[src/rtl/freq_gen_pkg.sv]
// Shared types and constants for the frequency generator.
package freq_gen_pkg;
  localparam int          CNT_W          = 32;
  localparam logic [31:0] DEFAULT_PERIOD = 32'd48;
  localparam int          MIN_PERIOD     = 2;

  typedef enum logic [1:0] {IDLE, HIGH, LOW} state_t;
endpackage

[src/rtl/freq_gen_cfg.sv]
// Configuration handshake, validation and single-entry shadow register.
// FREQ_GEN_DUTY_EN adds a programmable high time next to the period.
module freq_gen_cfg #(
  parameter int CNT_W = freq_gen_pkg::CNT_W
) (
  input  logic             sys_clk,
  input  logic             sys_rst_n,
  input  logic             cfg_valid,
  input  logic [CNT_W-1:0] cfg_period,
`ifdef FREQ_GEN_DUTY_EN
  input  logic [CNT_W-1:0] cfg_high,
  output logic [CNT_W-1:0] sh_high,
`endif
  input  logic             apply,
  output logic             cfg_ready,
  output logic             cfg_err,
  output logic             pend,
  output logic [CNT_W-1:0] sh_period
);
  logic             pend_q, pend_d;
  logic             err_q, err_d;
  logic [CNT_W-1:0] per_q, per_d;
  logic             bad;
`ifdef FREQ_GEN_DUTY_EN
  logic [CNT_W-1:0] hi_q, hi_d;
  assign bad = (cfg_period < CNT_W'(freq_gen_pkg::MIN_PERIOD)) ||
               (cfg_high == '0) || (cfg_high >= cfg_period);
  assign sh_high = hi_q;
`else
  assign bad = (cfg_period < CNT_W'(freq_gen_pkg::MIN_PERIOD));
`endif

  // Ready is simply "shadow empty": drops after accept, rises after apply.
  assign cfg_ready = ~pend_q;
  assign cfg_err   = err_q;
  assign pend      = pend_q;
  assign sh_period = per_q;

  always_comb begin
    pend_d = pend_q;
    per_d  = per_q;
    err_d  = 1'b0;
`ifdef FREQ_GEN_DUTY_EN
    hi_d   = hi_q;
`endif
    if (apply) pend_d = 1'b0;
    if (cfg_valid && !pend_q) begin
      if (bad) begin
        err_d = 1'b1;
      end else begin
        pend_d = 1'b1;
        per_d  = cfg_period;
`ifdef FREQ_GEN_DUTY_EN
        hi_d   = cfg_high;
`endif
      end
    end
  end

  always_ff @(posedge sys_clk or negedge sys_rst_n) begin
    if (!sys_rst_n) begin
      pend_q <= 1'b0;
      err_q  <= 1'b0;
      per_q  <= '0;
`ifdef FREQ_GEN_DUTY_EN
      hi_q   <= '0;
`endif
    end else begin
      pend_q <= pend_d;
      err_q  <= err_d;
      per_q  <= per_d;
`ifdef FREQ_GEN_DUTY_EN
      hi_q   <= hi_d;
`endif
    end
  end
endmodule

[src/rtl/freq_gen.sv]
// Square-wave generator: IDLE/HIGH/LOW phase counter with shadowed reconfig.
// FREQ_GEN_DUTY_EN enables a programmable high time (cfg_high).
module freq_gen #(
  parameter int             CNT_W          = freq_gen_pkg::CNT_W,
  parameter logic [CNT_W-1:0] DEFAULT_PERIOD = CNT_W'(freq_gen_pkg::DEFAULT_PERIOD)
) (
  input  logic             sys_clk,
  input  logic             sys_rst_n,
  input  logic             run_en,
  input  logic             cfg_valid,
  output logic             cfg_ready,
  input  logic [CNT_W-1:0] cfg_period,
`ifdef FREQ_GEN_DUTY_EN
  input  logic [CNT_W-1:0] cfg_high,
`endif
  output logic             cfg_err,
  output logic             sig_out,
  output logic             active,
  output logic [31:0]      edge_cnt
);
  import freq_gen_pkg::*;

  state_t           state_q, state_d;
  logic [CNT_W-1:0] cnt_q, cnt_d;
  logic [CNT_W-1:0] per_q, per_d;
  logic [31:0]      edge_q, edge_d;
  logic             sig_q;
  logic             pend, apply;
  logic [CNT_W-1:0] sh_period, h_eff, l_eff;

`ifdef FREQ_GEN_DUTY_EN
  logic [CNT_W-1:0] sh_high, hi_q, hi_d;
  assign hi_d  = apply ? sh_high : hi_q;
  assign h_eff = hi_d;
`else
  assign h_eff = per_d >> 1;
`endif
  assign l_eff = per_d - h_eff;

  freq_gen_cfg #(.CNT_W(CNT_W)) u_cfg (
    .sys_clk   (sys_clk),
    .sys_rst_n (sys_rst_n),
    .cfg_valid (cfg_valid),
    .cfg_period(cfg_period),
`ifdef FREQ_GEN_DUTY_EN
    .cfg_high  (cfg_high),
    .sh_high   (sh_high),
`endif
    .apply     (apply),
    .cfg_ready (cfg_ready),
    .cfg_err   (cfg_err),
    .pend      (pend),
    .sh_period (sh_period)
  );

  // Shadow lands in IDLE right away, or at the LOW->HIGH boundary while running.
  assign apply = pend && ((state_q == IDLE) ||
                          (state_q == LOW && cnt_q == '0 && run_en));
  assign per_d = apply ? sh_period : per_q;

  always_comb begin
    state_d = state_q;
    cnt_d   = cnt_q;
    edge_d  = edge_q;
    case (state_q)
      IDLE: if (run_en) begin
        state_d = HIGH;
        cnt_d   = h_eff - CNT_W'(1);
        edge_d  = 32'd1;
      end
      HIGH: if (cnt_q == '0) begin
        state_d = LOW;
        cnt_d   = l_eff - CNT_W'(1);
      end else begin
        cnt_d = cnt_q - CNT_W'(1);
      end
      LOW: if (cnt_q == '0) begin
        if (run_en) begin
          state_d = HIGH;
          cnt_d   = h_eff - CNT_W'(1);
          edge_d  = edge_q + 32'd1;
        end else begin
          state_d = IDLE;
        end
      end else begin
        cnt_d = cnt_q - CNT_W'(1);
      end
      default: state_d = IDLE;
    endcase
  end

  always_ff @(posedge sys_clk or negedge sys_rst_n) begin
    if (!sys_rst_n) begin
      state_q <= IDLE;
      cnt_q   <= '0;
      per_q   <= DEFAULT_PERIOD;
      edge_q  <= '0;
      sig_q   <= 1'b0;
`ifdef FREQ_GEN_DUTY_EN
      hi_q    <= DEFAULT_PERIOD >> 1;
`endif
    end else begin
      state_q <= state_d;
      cnt_q   <= cnt_d;
      per_q   <= per_d;
      edge_q  <= edge_d;
      sig_q   <= (state_d == HIGH);
`ifdef FREQ_GEN_DUTY_EN
      hi_q    <= hi_d;
`endif
    end
  end

  assign sig_out  = sig_q;
  assign active   = (state_q != IDLE);
  assign edge_cnt = edge_q;
endmodule

[config.mk]
export PLATFORM = ihp-sg13g2
export DESIGN_NAME = freq_gen
export DESIGN_NICKNAME = d
export VERILOG_FILES = /design/src/rtl/freq_gen_pkg.sv /design/src/rtl/freq_gen_cfg.sv /design/src/rtl/freq_gen.sv
export SDC_FILE = /design/constraint.sdc
export NUM_CORES = 1
export LEC_CHECK = 0
export BUFFER_PORTS_ARGS = -buffer_cell sg13g2_buf_2
export CORE_ASPECT_RATIO = 1.4
export CORE_UTILIZATION = 45
export CTS_BUF_LIST = sg13g2_buf_2
export CTS_CLUSTER_SIZE = 6
export DETAILED_ROUTE_END_ITERATION = 12
export MAX_ROUTING_LAYER = Metal4
export PLACE_DENSITY_LB_ADDON = 0.12
export SLEW_MARGIN = 20
export SYNTH_ARGS = -nofsm -noshare
export SYNTH_HDL_FRONTEND = slang
export SYNTH_SLANG_ARGS = --single-unit
[constraint.sdc]
create_clock -name sys_clk -period 1.9 [get_ports sys_clk]
set_clock_uncertainty 0.05 [all_clocks]
set_input_delay 0.19 -clock sys_clk [delete_from_list [all_inputs] [get_ports sys_clk]]
set_output_delay 0.19 -clock sys_clk [all_outputs]
set_load 0.05 [all_outputs]
==> flow_summary.yaml, run 1 <==
yosys:
  yosys_warnings: 1
  postSynthCellCount: 1204
  avgSynthCellArea_um2: 14.36
  yosys.cell_types.count: 36
  netlist_area_um2: 17290
  ys.flop_type: "dfrbpq_1"
  synth_seq_area_share_pct: 37.41
  synth_seq_cells: 132
  synth_top_area_share_pct: 37.41
  synthTopCellsByArea: "dfrbpq_1 37%, o21ai_1 6.4%, mux2_1 6.2%, nor2_1 5.2%, a21oi_1 3.5%"
  post-synth-top-area-cell: "dfrbpq_1"
  syn-num-nets: 1240
layout:
  post-route-util_pct: 60.01
  fillers: 2071
  syn_to_final_growth_pct: 30.01
  final_common_cell: "buf_1"
  diodes: 0
  seqCellArea_um2: 6476
  layout_common_cells: "347 x buf_1, 172 x buf_2, 127 x dfrbpq_1, 121 x o21ai_1, 119 x nor2_1"
  final_net_count: 1743
  layout-drive-gt1-share_pct: 17.60
  multi_input_area_um2: 9709
floorplanning:
  die_w_um: 200.7
  dieArea_um2: 53560
  die_h_um: 266.9
  taps: 0
  io_pins: 72
  rows: 60
  core_um2: 37450
  initial_utilization_pct: 46.16
grt:
  grt_pass1_wl_um: 74510
  grt_pass1_vias: 11020
  grt_usage_pct: 16.65
  grt_max_degree: 17
  overflow: 0
  grt_antenna_before_repair: 0
hold_path:
  holdPathStages: 6
  hold_start: "run_en"
  worstHoldEndpoint: "cnt_q[28]"
  hold_path.class: "primary input to register"
pwr:
  p_per_area_nw_per_um2: 233.2
  ir_worst_vdd_v: 0.004020
  p_leak_nw: 1062
place:
  io_buffers: 71
  post-dp-hpwl_um: 38900
  place_congestion: 0.6880
cts:
  clk_latency_ps: 440
  htree_levels: 5
  max-clock-path-buffers: 3
  cts_made_buffers: 49
  cts_tree: "done"
  cts-root-buf: "buf_2"
  clock-sinks: 132
  clk_pin_slew_ps: 60
worst_setup_path:
  r2r_cells: 14
  cp_cell_sequence: "nor4_2 -> nand4_1 -> buf_4 -> nor4_2 -> buf_8 -> buf_16 -> buf_8 -> o21ai_1 -> a22oi_1 -> or4_1 -> buf_8 -> a21oi_2 -> or4_1 -> o21ai_1"
  critPathRequiredTime_ps: 2160
  criticalPathCategory: "register to register"
  arrival_ps: 2450
  reg2reg_from: "cnt_q[21]"
  crit_top_cell: "buf_8"
  r2r-end: "cnt_q[29]"
  rrSetupSlack_ps: -290
  crit_path_end_kind: "register"
  max_stage_delay_ps: 230
  cp_max_fo: 6
  worstSetupStartpointType: "register"
  slowest_stage: "or4_1"
job:
  maxCapViolations: 0
outcome:
  status: "finished with violations"
  violations: "fanout limit, setup timing"
timing:
  worst_slew_pin_slew_ps: 352.0
  drv_fanout: 1
  slew-limit-headroom_pct: 85.96
  timing.final.crit_share_pct: 115.3
  rsz0062_at_grt: "true"
  hold_ws_ps: 221.1
  fmax_mhz: 456.3
  finalSetupTns_ps: -6342
  setup_viol: 32
  fin_crit_ps: 2191
  drv_slew: 0
  setup_ws_ps: -291.3
  hold_viol: 0
route:
  routed_wirelength_um: 49300
  routedWlPerCell_um: 28.83
  post_drt_via_cell_ratio: 6.507
  first_pass_iters: 5
  drtAntennaViolNets: 0
  drt_iter0_markers: 849
  vias: 11130
  drc_errors: 0
## state kept, by name (all words and copies together), names as in the netlist
register         cells
cnt_q               32
edge_cnt            32
per_q               32
state_q              2
u_cfg.cfg_err        1
u_cfg.pend           1
u_cfg.sh_period     32
## cell type report
type / count / area share (%)
Multi-Input combinational cell: 908 / 43.20
Sequential cell: 132 / 28.81
Timing Repair Buffer: 562 / 24.53
Clock buffer: 50 / 2.018
Inverter: 54 / 1.340
Clock inverter: 4 / 0.09688
## cells by family (layout without fill, tap and decap cells)
group	after synthesis	in the layout	synth area share [%]
flip-flops	132	132	37.41
XOR/XNOR	51	51	4.283
AO/OA/AOI/OAI	289	289	17.15
multiplexers	60	60	6.413
AND/OR/NAND/NOR	508	508	27.08
buffers and inverters	164	670	7.662
## worst max-delay path: cells and delay by family (launching register included)
kind / cells / cell delay, ps
and+or+nand+nor: 5 / 920
buffers and inverters: 5 / 520
AOI/OAI and AO/OA: 4 / 370
DFF: 1 / 200
## synthesized netlist by cell type, types with 25 or more instances
| library cell | instances |
|---|---|
| nand4_1 | 31 |
| o21ai_1 | 121 |
| nand2_1 | 77 |
| nor2_1 | 124 |
| nand3_1 | 57 |
| a221oi_1 | 26 |
| inv_1 | 54 |
| a21o_1 | 25 |
| nor3_1 | 52 |
| dfrbpq_1 | 132 |
| buf_1 | 77 |
| a22oi_1 | 44 |
| xnor2_1 | 31 |
| mux2_1 | 59 |
| a21oi_1 | 67 |
| nor4_1 | 36 |
| and2_1 | 26 |
## report_power, final
part           total (W)  internal [W]  switching, W
Clock            0.00126      0.000523      0.000734
Sequential       0.00373       0.00370     0.0000278
Combinational   0.000256      0.000119      0.000137
## through the flow
stage | power, W | cell area, µm² | setup slack (ps) | cells
3_5_place_dp | 0.003994 | 20480 | -279.9 | 1579
4_1_cts | 0.005243 | 22060 | -241.1 | 1692
5_1_grt | 0.005401 | 22480 | -396.2 | 1710
6_report | 0.005240 | 22480 | -291.3 | 1710
3_3_place_gp | 0.003991 | 20480 | -305.8 | 1579
2_1_floorplan | 0.003862 | 17550 | -66.78 | 1204
## repair_timing
action                                  CTS  global route
endpoints found under the setup margin   37            61
gates resized for setup                  57            46
hold endpoints to repair                 34             0
setup buffers                            25            23
hold buffers                             35             0
pin swaps                                57            72
## routing by layer
metal / vias to the layer above / global-route usage, % / wire, µm
Metal3: 554 / 18.78 / 21040
Metal1: 5402 / - / -
Metal5: - / - / 0
Metal4: 0 / 1.042 / 4214
Metal2: 5171 / 29.66 / 24050
## how the worst max path moves through the flow
stage	start	end	slack, ps	cells past startpoint
floorplan	cnt_q[21]	cnt_q[29]	-70	13
global placement	cnt_q[29]	cnt_q[27]	-310	14
detailed placement	cnt_q[29]	cnt_q[27]	-280	13
CTS	cnt_q[21]	cnt_q[27]	-240	13
global route	cnt_q[21]	cnt_q[30]	-400	14
finish	cnt_q[21]	cnt_q[29]	-290	14
No activity file was read; power rests on OpenSTA's default activity.
==> inputs of run 2 (changes only) <==
- SYNTH_HIERARCHICAL: default -> 1
==> run 2 against run 1 <==
Against the previous run: the flow still finishes with violations (fanout limit, setup timing); largest power group unchanged; clock-buffer cell count down 1; sequential share of layout area rose by 0.43 points; critical path type unchanged; maximum frequency increased by 1.6%; combinational power grew 3%; sequential power about the same; non-clock buffer count increased by 15; flip-flop and latch count unchanged; synthesized cell count decreased by 4.9%; clock power about the same; core utilization fell by 0.61 points; register-to-register slack improved by 30 ps.
==> flow_summary.yaml, run 2 <==
floorplanning:
  die_w_um: 199.8
  io_pins: 72
  core_um2: 37230
  die_h_um: 265.7
  taps: 0
  initial_utilization_pct: 45.94
  rows: 60
  dieArea_um2: 53070
route:
  post_drt_via_cell_ratio: 6.475
  drt_iter0_markers: 806
  routed_wirelength_um: 48710
  drtAntennaViolNets: 0
  drc_errors: 0
  vias: 10830
  first_pass_iters: 5
  routedWlPerCell_um: 29.13
yosys:
  post-synth-top-area-cell: "dfrbpq_1"
  synth_seq_cells: 132
  yosys_warnings: 4
  synth.most_common_cell: "dfrbpq_1"
  postSynthCellCount: 1145
  synth_top_area_share_pct: 37.81
  syn-num-nets: 1181
  synthTopCellsByArea: "dfrbpq_1 38%, mux2_1 6.3%, o21ai_1 5.7%, nor2_1 4.9%, nand2_1 3.4%"
  ys.flop_type: "dfrbpq_1"
  ys_top_cells_by_count: "132 x dfrbpq_1, 116 x nor2_1, 107 x o21ai_1"
  avgSynthCellArea_um2: 14.94
  synth_seq_area_share_pct: 37.81
  netlist_area_um2: 17100
  yosys.cell_types.count: 37
worst_setup_path:
  criticalPathCategory: "register to register"
  worstSetupStartpointType: "register"
  reg2reg_from: "cnt_q[27]"
  arrival_ps: 2420
  critPathRequiredTime_ps: 2160
  rrSetupSlack_ps: -260
  cp_max_fo: 5
  r2r_cells: 11
  crit_path_end_kind: "register"
  r2r-end: "cnt_q[26]"
outcome:
  violations: "fanout limit, setup timing"
  status: "finished with violations"
grt:
  overflow: 0
  grt_antenna_before_repair: 0
  grt.metal3_usage_pct: 17.12
  grt_usage_pct: 17.08
  grt_pass1_vias: 10730
  grt_pass1_wl_um: 74290
  grt_max_degree: 17
  metal2_usage_pct: 31.88
  top_usage_layer: "Metal2"
  metal4_usage_pct: 2.233
pwr:
  ir_worst_vdd_v: 0.003685
  p_per_area_nw_per_um2: 236.9
  power_w: 0.005239
  p_leak_nw: 1070
layout:
  multi_input_area_um2: 9413
  fillers: 2060
  diodes: 0
  post-route-util_pct: 59.41
  layout-drive-gt1-share_pct: 19.32
  syn_to_final_growth_pct: 29.31
  final_common_cell: "buf_1"
  seqCellArea_um2: 6468
  final_net_count: 1706
  layout_common_cells: "352 x buf_1, 188 x buf_2, 131 x dfrbpq_1, 113 x nor2_1, 107 x o21ai_1"
timing:
  worst_slew_pin_slew_ps: 294.9
  drv_fanout: 1
  drv_slew: 0
  slew-limit-headroom_pct: 88.24
  timing.final.crit_share_pct: 113.5
  setup_ws_ps: -256.9
  hold_viol: 0
  fin_crit_ps: 2157
  fmax_mhz: 463.6
  rsz0062_at_grt: "true"
  setup_viol: 35
place:
  post-dp-hpwl_um: 39050
  place_congestion: 0.6769
  pre_cts_slack_ps: -321.1
  io_buffers: 71
cts:
  htree_levels: 5
  clock-sinks: 132
  cts_tree: "done"
  clk_latency_ps: 450
  clk_pin_slew_ps: 60
  max-clock-path-buffers: 3
  cts-root-buf: "buf_2"
  cts_made_buffers: 49
hold_path:
  hold_path.class: "primary input to asynchronous set/reset pin"
job:
  maxCapViolations: 0
-- run 2: cell types whose count changed after synthesis, sizes merged, moves of 7 or more --
cell	previous run	this run
buf	110	103
a21oi	73	61
and2	26	34
and4	8	15
o21ai	121	107
a22oi	44	37
nor4	43	30
and3	15	8
a221oi	26	36
nor3	52	41
or2	17	7
-- run 2: layer usage --
layer / share of wire [%] / wire, µm / up-vias
Metal1: - / - / 5261
Metal2: 49 / 23650 / 4976
Metal3: 40 / 19350 / 590
Metal4: 12 / 5707 / 0
Metal5: 0 / 0 / -
-- run 2: area by class of cell --
type                            instances  area share [%]
Multi-Input combinational cell        858           42.56
Sequential cell                       132           29.25
Clock inverter                          4         0.09844
Clock buffer                           49           2.010
Inverter                               52           1.370
Timing Repair Buffer                  577           24.72
-- run 2: repair_timing --
action,in CTS,in global routing
hold buffers,34,0
gates cloned,0,0
pin swaps,76,50
endpoints found under the setup margin,42,63
gates resized for setup,70,53
setup buffers,38,13
endpoints found under the hold margin,33,0
-- run 2: kinds of logic after synthesis --
kind of cell | synth area share, %
compound gates | 16.65
xor+xnor | 4.583
buf+inv | 8.498
flops | 37.81
mux | 6.832
simple gates | 25.63
-- run 2: critical path, cell delays in order (launching register included) --
cell      delay, ps
dfrbpq_1        190
or4_1           270
nor4_2          190
and4_2          270
nor2_2          110
inv_8            60
a21o_1          140
nand4_1         130
buf_4           130
a221oi_1        170
xor2_1          200
a21o_1          130
-- run 2: worst max path at each step --
stage	startpoint	endpoint	slack [ps]	depth (start not counted)
global route	cnt_q[0]	cnt_q[20]	-370	13
floorplan	cnt_q[0]	cnt_q[24]	-120	16
finish	cnt_q[27]	cnt_q[26]	-260	11
detailed placement	cnt_q[23]	cnt_q[26]	-320	11
global placement	cnt_q[23]	cnt_q[26]	-330	11
CTS	cnt_q[27]	cnt_q[30]	-220	12
-- run 2: where the power goes --
part / internal [W] / switching (W) / total, W
clock network: 0.000513 / 0.000731 / 0.00124
logic: 0.000122 / 0.000142 / 0.000264
registers: 0.00371 / 0.0000228 / 0.00373
-- run 2: metrics by stage --
stage          instance area (µm²)  TNS (ps)  std cells  hold WS (ps)
2_1_floorplan                17270     -1312       1145         220.7
3_3_place_gp                 20090     -6944       1542         268.9
3_5_place_dp                 20090     -7763       1542         266.1
4_1_cts                      21800     -4696       1664         97.92
5_1_grt                      22120    -10670       1672         69.24
6_report                     22120     -5808       1672         115.1
==> inputs of run 3 (changes only) <==
- PLACE_DENSITY: default -> 0.66
- PLACE_DENSITY_LB_ADDON: 0.12 -> default
==> run 3 against run 2 <==
Against the previous run: the run still ends with fanout limit, setup timing unresolved; routed wire length decreased by 0.57%; hold slack improved by 95 ps; via count grew 2.0%; sequential share of layout area down 0.77 points; first-iteration DRC count increased by 24%; register-to-register slack worse by 90 ps; cell count up 1.5%; critical path depth rose by 2; final area up 2.7%; combinational power about the same; flip-flop and latch count unchanged; global-route usage is 0.65 points lower; critical path type unchanged; largest cell class unchanged; largest power group unchanged; highest routed layer unchanged.
==> flow_summary.yaml, run 3 (synthesis results as in run 2) <==
route:
  top_layer: "Metal4"
  post_drt_via_cell_ratio: 6.509
  wl_metal2_um: 23010
  vias: 11050
  routedWlPerCell_um: 28.54
  wl_metal4_um: 6166
  routed_wirelength_um: 48430
  drt_iter0_markers: 1000
  first_pass_iters: 5
  drtAntennaViolNets: 0
  drc_errors: 0
  wl_metal3_um: 19250
grt:
  grt_usage_pct: 16.43
  grt_antenna_before_repair: 0
  overflow: 0
  grt_pass1_vias: 10470
  grt_max_degree: 17
  grt_pass1_wl_um: 71880
pwr:
  pwr-share-clk_pct: 24.0
  power_frac_comb_pct: 5.0
  p_seq_share_pct: 71.0
  p_leak_nw: 1057
  power_w: 0.005259
  p_per_area_nw_per_um2: 231.5
  p_sw_share_pct: 17.24
  p_int_w: 0.004351
  ir_worst_vdd_v: 0.004478
  p_switching_w: 0.0009068
cts:
  clock-sinks: 132
  cts-root-buf: "buf_2"
  cts_made_buffers: 49
  cts_tree: "done"
  htree_levels: 5
  clk_latency_ps: 460
  clk_pin_slew_ps: 50
  max-clock-path-buffers: 3
place:
  dpl.cell_count: 1536
  io_buffers: 71
  placed_cell_area_um2: 20120
  place_congestion: 0.7288
  post-dp-hpwl_um: 37200
worst_setup_path:
  reg2reg_from: "cnt_q[29]"
  r2r-end: "cnt_q[20]"
  cp_max_fo: 7
  criticalPathCategory: "register to register"
  crit_path_end_kind: "register"
  r2r_cells: 13
  critPathRequiredTime_ps: 2190
  endpoint: "cnt_q[20]"
  critical_path.startpoint: "cnt_q[29]"
  worstSetupStartpointType: "register"
  rrSetupSlack_ps: -350
  arrival_ps: 2530
floorplanning:
  io_pins: 72
  initial_utilization_pct: 45.94
  taps: 0
  die_h_um: 265.7
  rows: 60
  dieArea_um2: 53070
  core_um2: 37230
  die_w_um: 199.8
timing:
  setup_viol: 49
  finalSetupTns_ps: -9634
  timing.final.crit_share_pct: 118.3
  setup_ws_ps: -348.4
  hold_viol: 0
  drv_slew: 0
  rsz0062_at_grt: "true"
  slew-limit-headroom_pct: 86.68
  fmax_mhz: 444.8
  drv_fanout: 1
  fin_crit_ps: 2248
  worst_slew_pin_slew_ps: 334.0
layout:
  layout-drive-gt1-share_pct: 19.86
  final_cell_area_um2: 22720
  final_net_count: 1730
  post-route-util_pct: 61.02
  layout_common_cells: "361 x buf_1, 188 x buf_2, 131 x dfrbpq_1, 111 x nor2_1, 107 x o21ai_1"
  final_cells: 1697
  syn_to_final_growth_pct: 32.82
  final_common_cell: "buf_1"
  fillers: 1986
  diodes: 0
outcome:
  status: "finished with violations"
  violations: "fanout limit, setup timing"
job:
  maxCapViolations: 0
hold_path:
  hold_path.class: "primary input to register"
[run 3: cell count changes in the layout (fill, tap and decap cells not counted), moves of 3 or more]
cell and change:
and2_1 -3, buf_16 +7, nand2_1 +7, buf_1 +9, a21oi_2 +5, nand2_2 -7, a21oi_1 -5, buf_8 +10
and2_2 +3
[run 3: worst max-delay path, stage by stage, from the launching register on]
cell	delay [ps]
dfrbpq_1	180
or4_1	300
nor4_2	160
and4_2	270
buf_8	110
buf_16	70
o21ai_1	80
buf_1	100
a221oi_1	170
buf_4	170
nand4_1	100
a221oi_1	180
o21ai_1	90
a21o_1	120
[run 3: final cells by class]
type	count	area, µm²	area share (%)
clock inverter	4	21.77	0.09584
timing repair buffer	601	6064	26.69
clock buffer	50	453.6	1.997
sequential	132	6468	28.47
inverter	52	306.6	1.350
multi-input combinational	858	9404	41.39
[run 3: worst min-delay path by stage]
stage / start / end / slack, ps / depth (start not counted)
floorplan: cnt_q[3] / cnt_q[3] / 220 / 2
global placement: edge_cnt[23] / edge_cnt[23] / 260 / 2
detailed placement: u_cfg/sh_period[31] / u_cfg/sh_period[31] / 270 / 1
CTS: run_en / edge_cnt[1] / 180 / 6
global route: cfg_period[0] / u_cfg/sh_period[0] / 170 / 3
finish: run_en / edge_cnt[1] / 210 / 6
[run 3: repair_timing]
item | in CTS | in global routing
endpoints found under the setup margin | 72 | 72
setup buffers | 47 | 36
hold buffers | 35 | 0
endpoints found under the hold margin | 34 | 0
pin swaps | 73 | 92
gates resized for setup | 88 | 69
[run 3: power by group through the flow]
stage               sequential (W)  clock [W]  combinational (W)
floorplan                  0.00380          0          0.0000764
global placement           0.00379          0           0.000214
detailed placement         0.00379          0           0.000216
CTS                        0.00373    0.00127           0.000259
global route               0.00373    0.00141           0.000286
finish                     0.00373    0.00126           0.000263
[run 3: metrics by stage]
| step | setup WS [ps] | hold WS (ps) |
|---|---|---|
| after global placement | -273.7 | 264.3 |
| after CTS | -261.5 | 183.4 |
| after floorplan | -118.9 | 220.7 |
| after detailed placement | -515.0 | 268.9 |
| after global routing | -469.6 | 173.1 |
| final | -348.4 | 210.2 |
[run 3: layer usage]
layer,global-route usage (%),vias to the layer above
Metal4,1.884,0
Metal1,-,5289
Metal5,-,-
Metal2,30.45,5007
Metal3,16.85,750
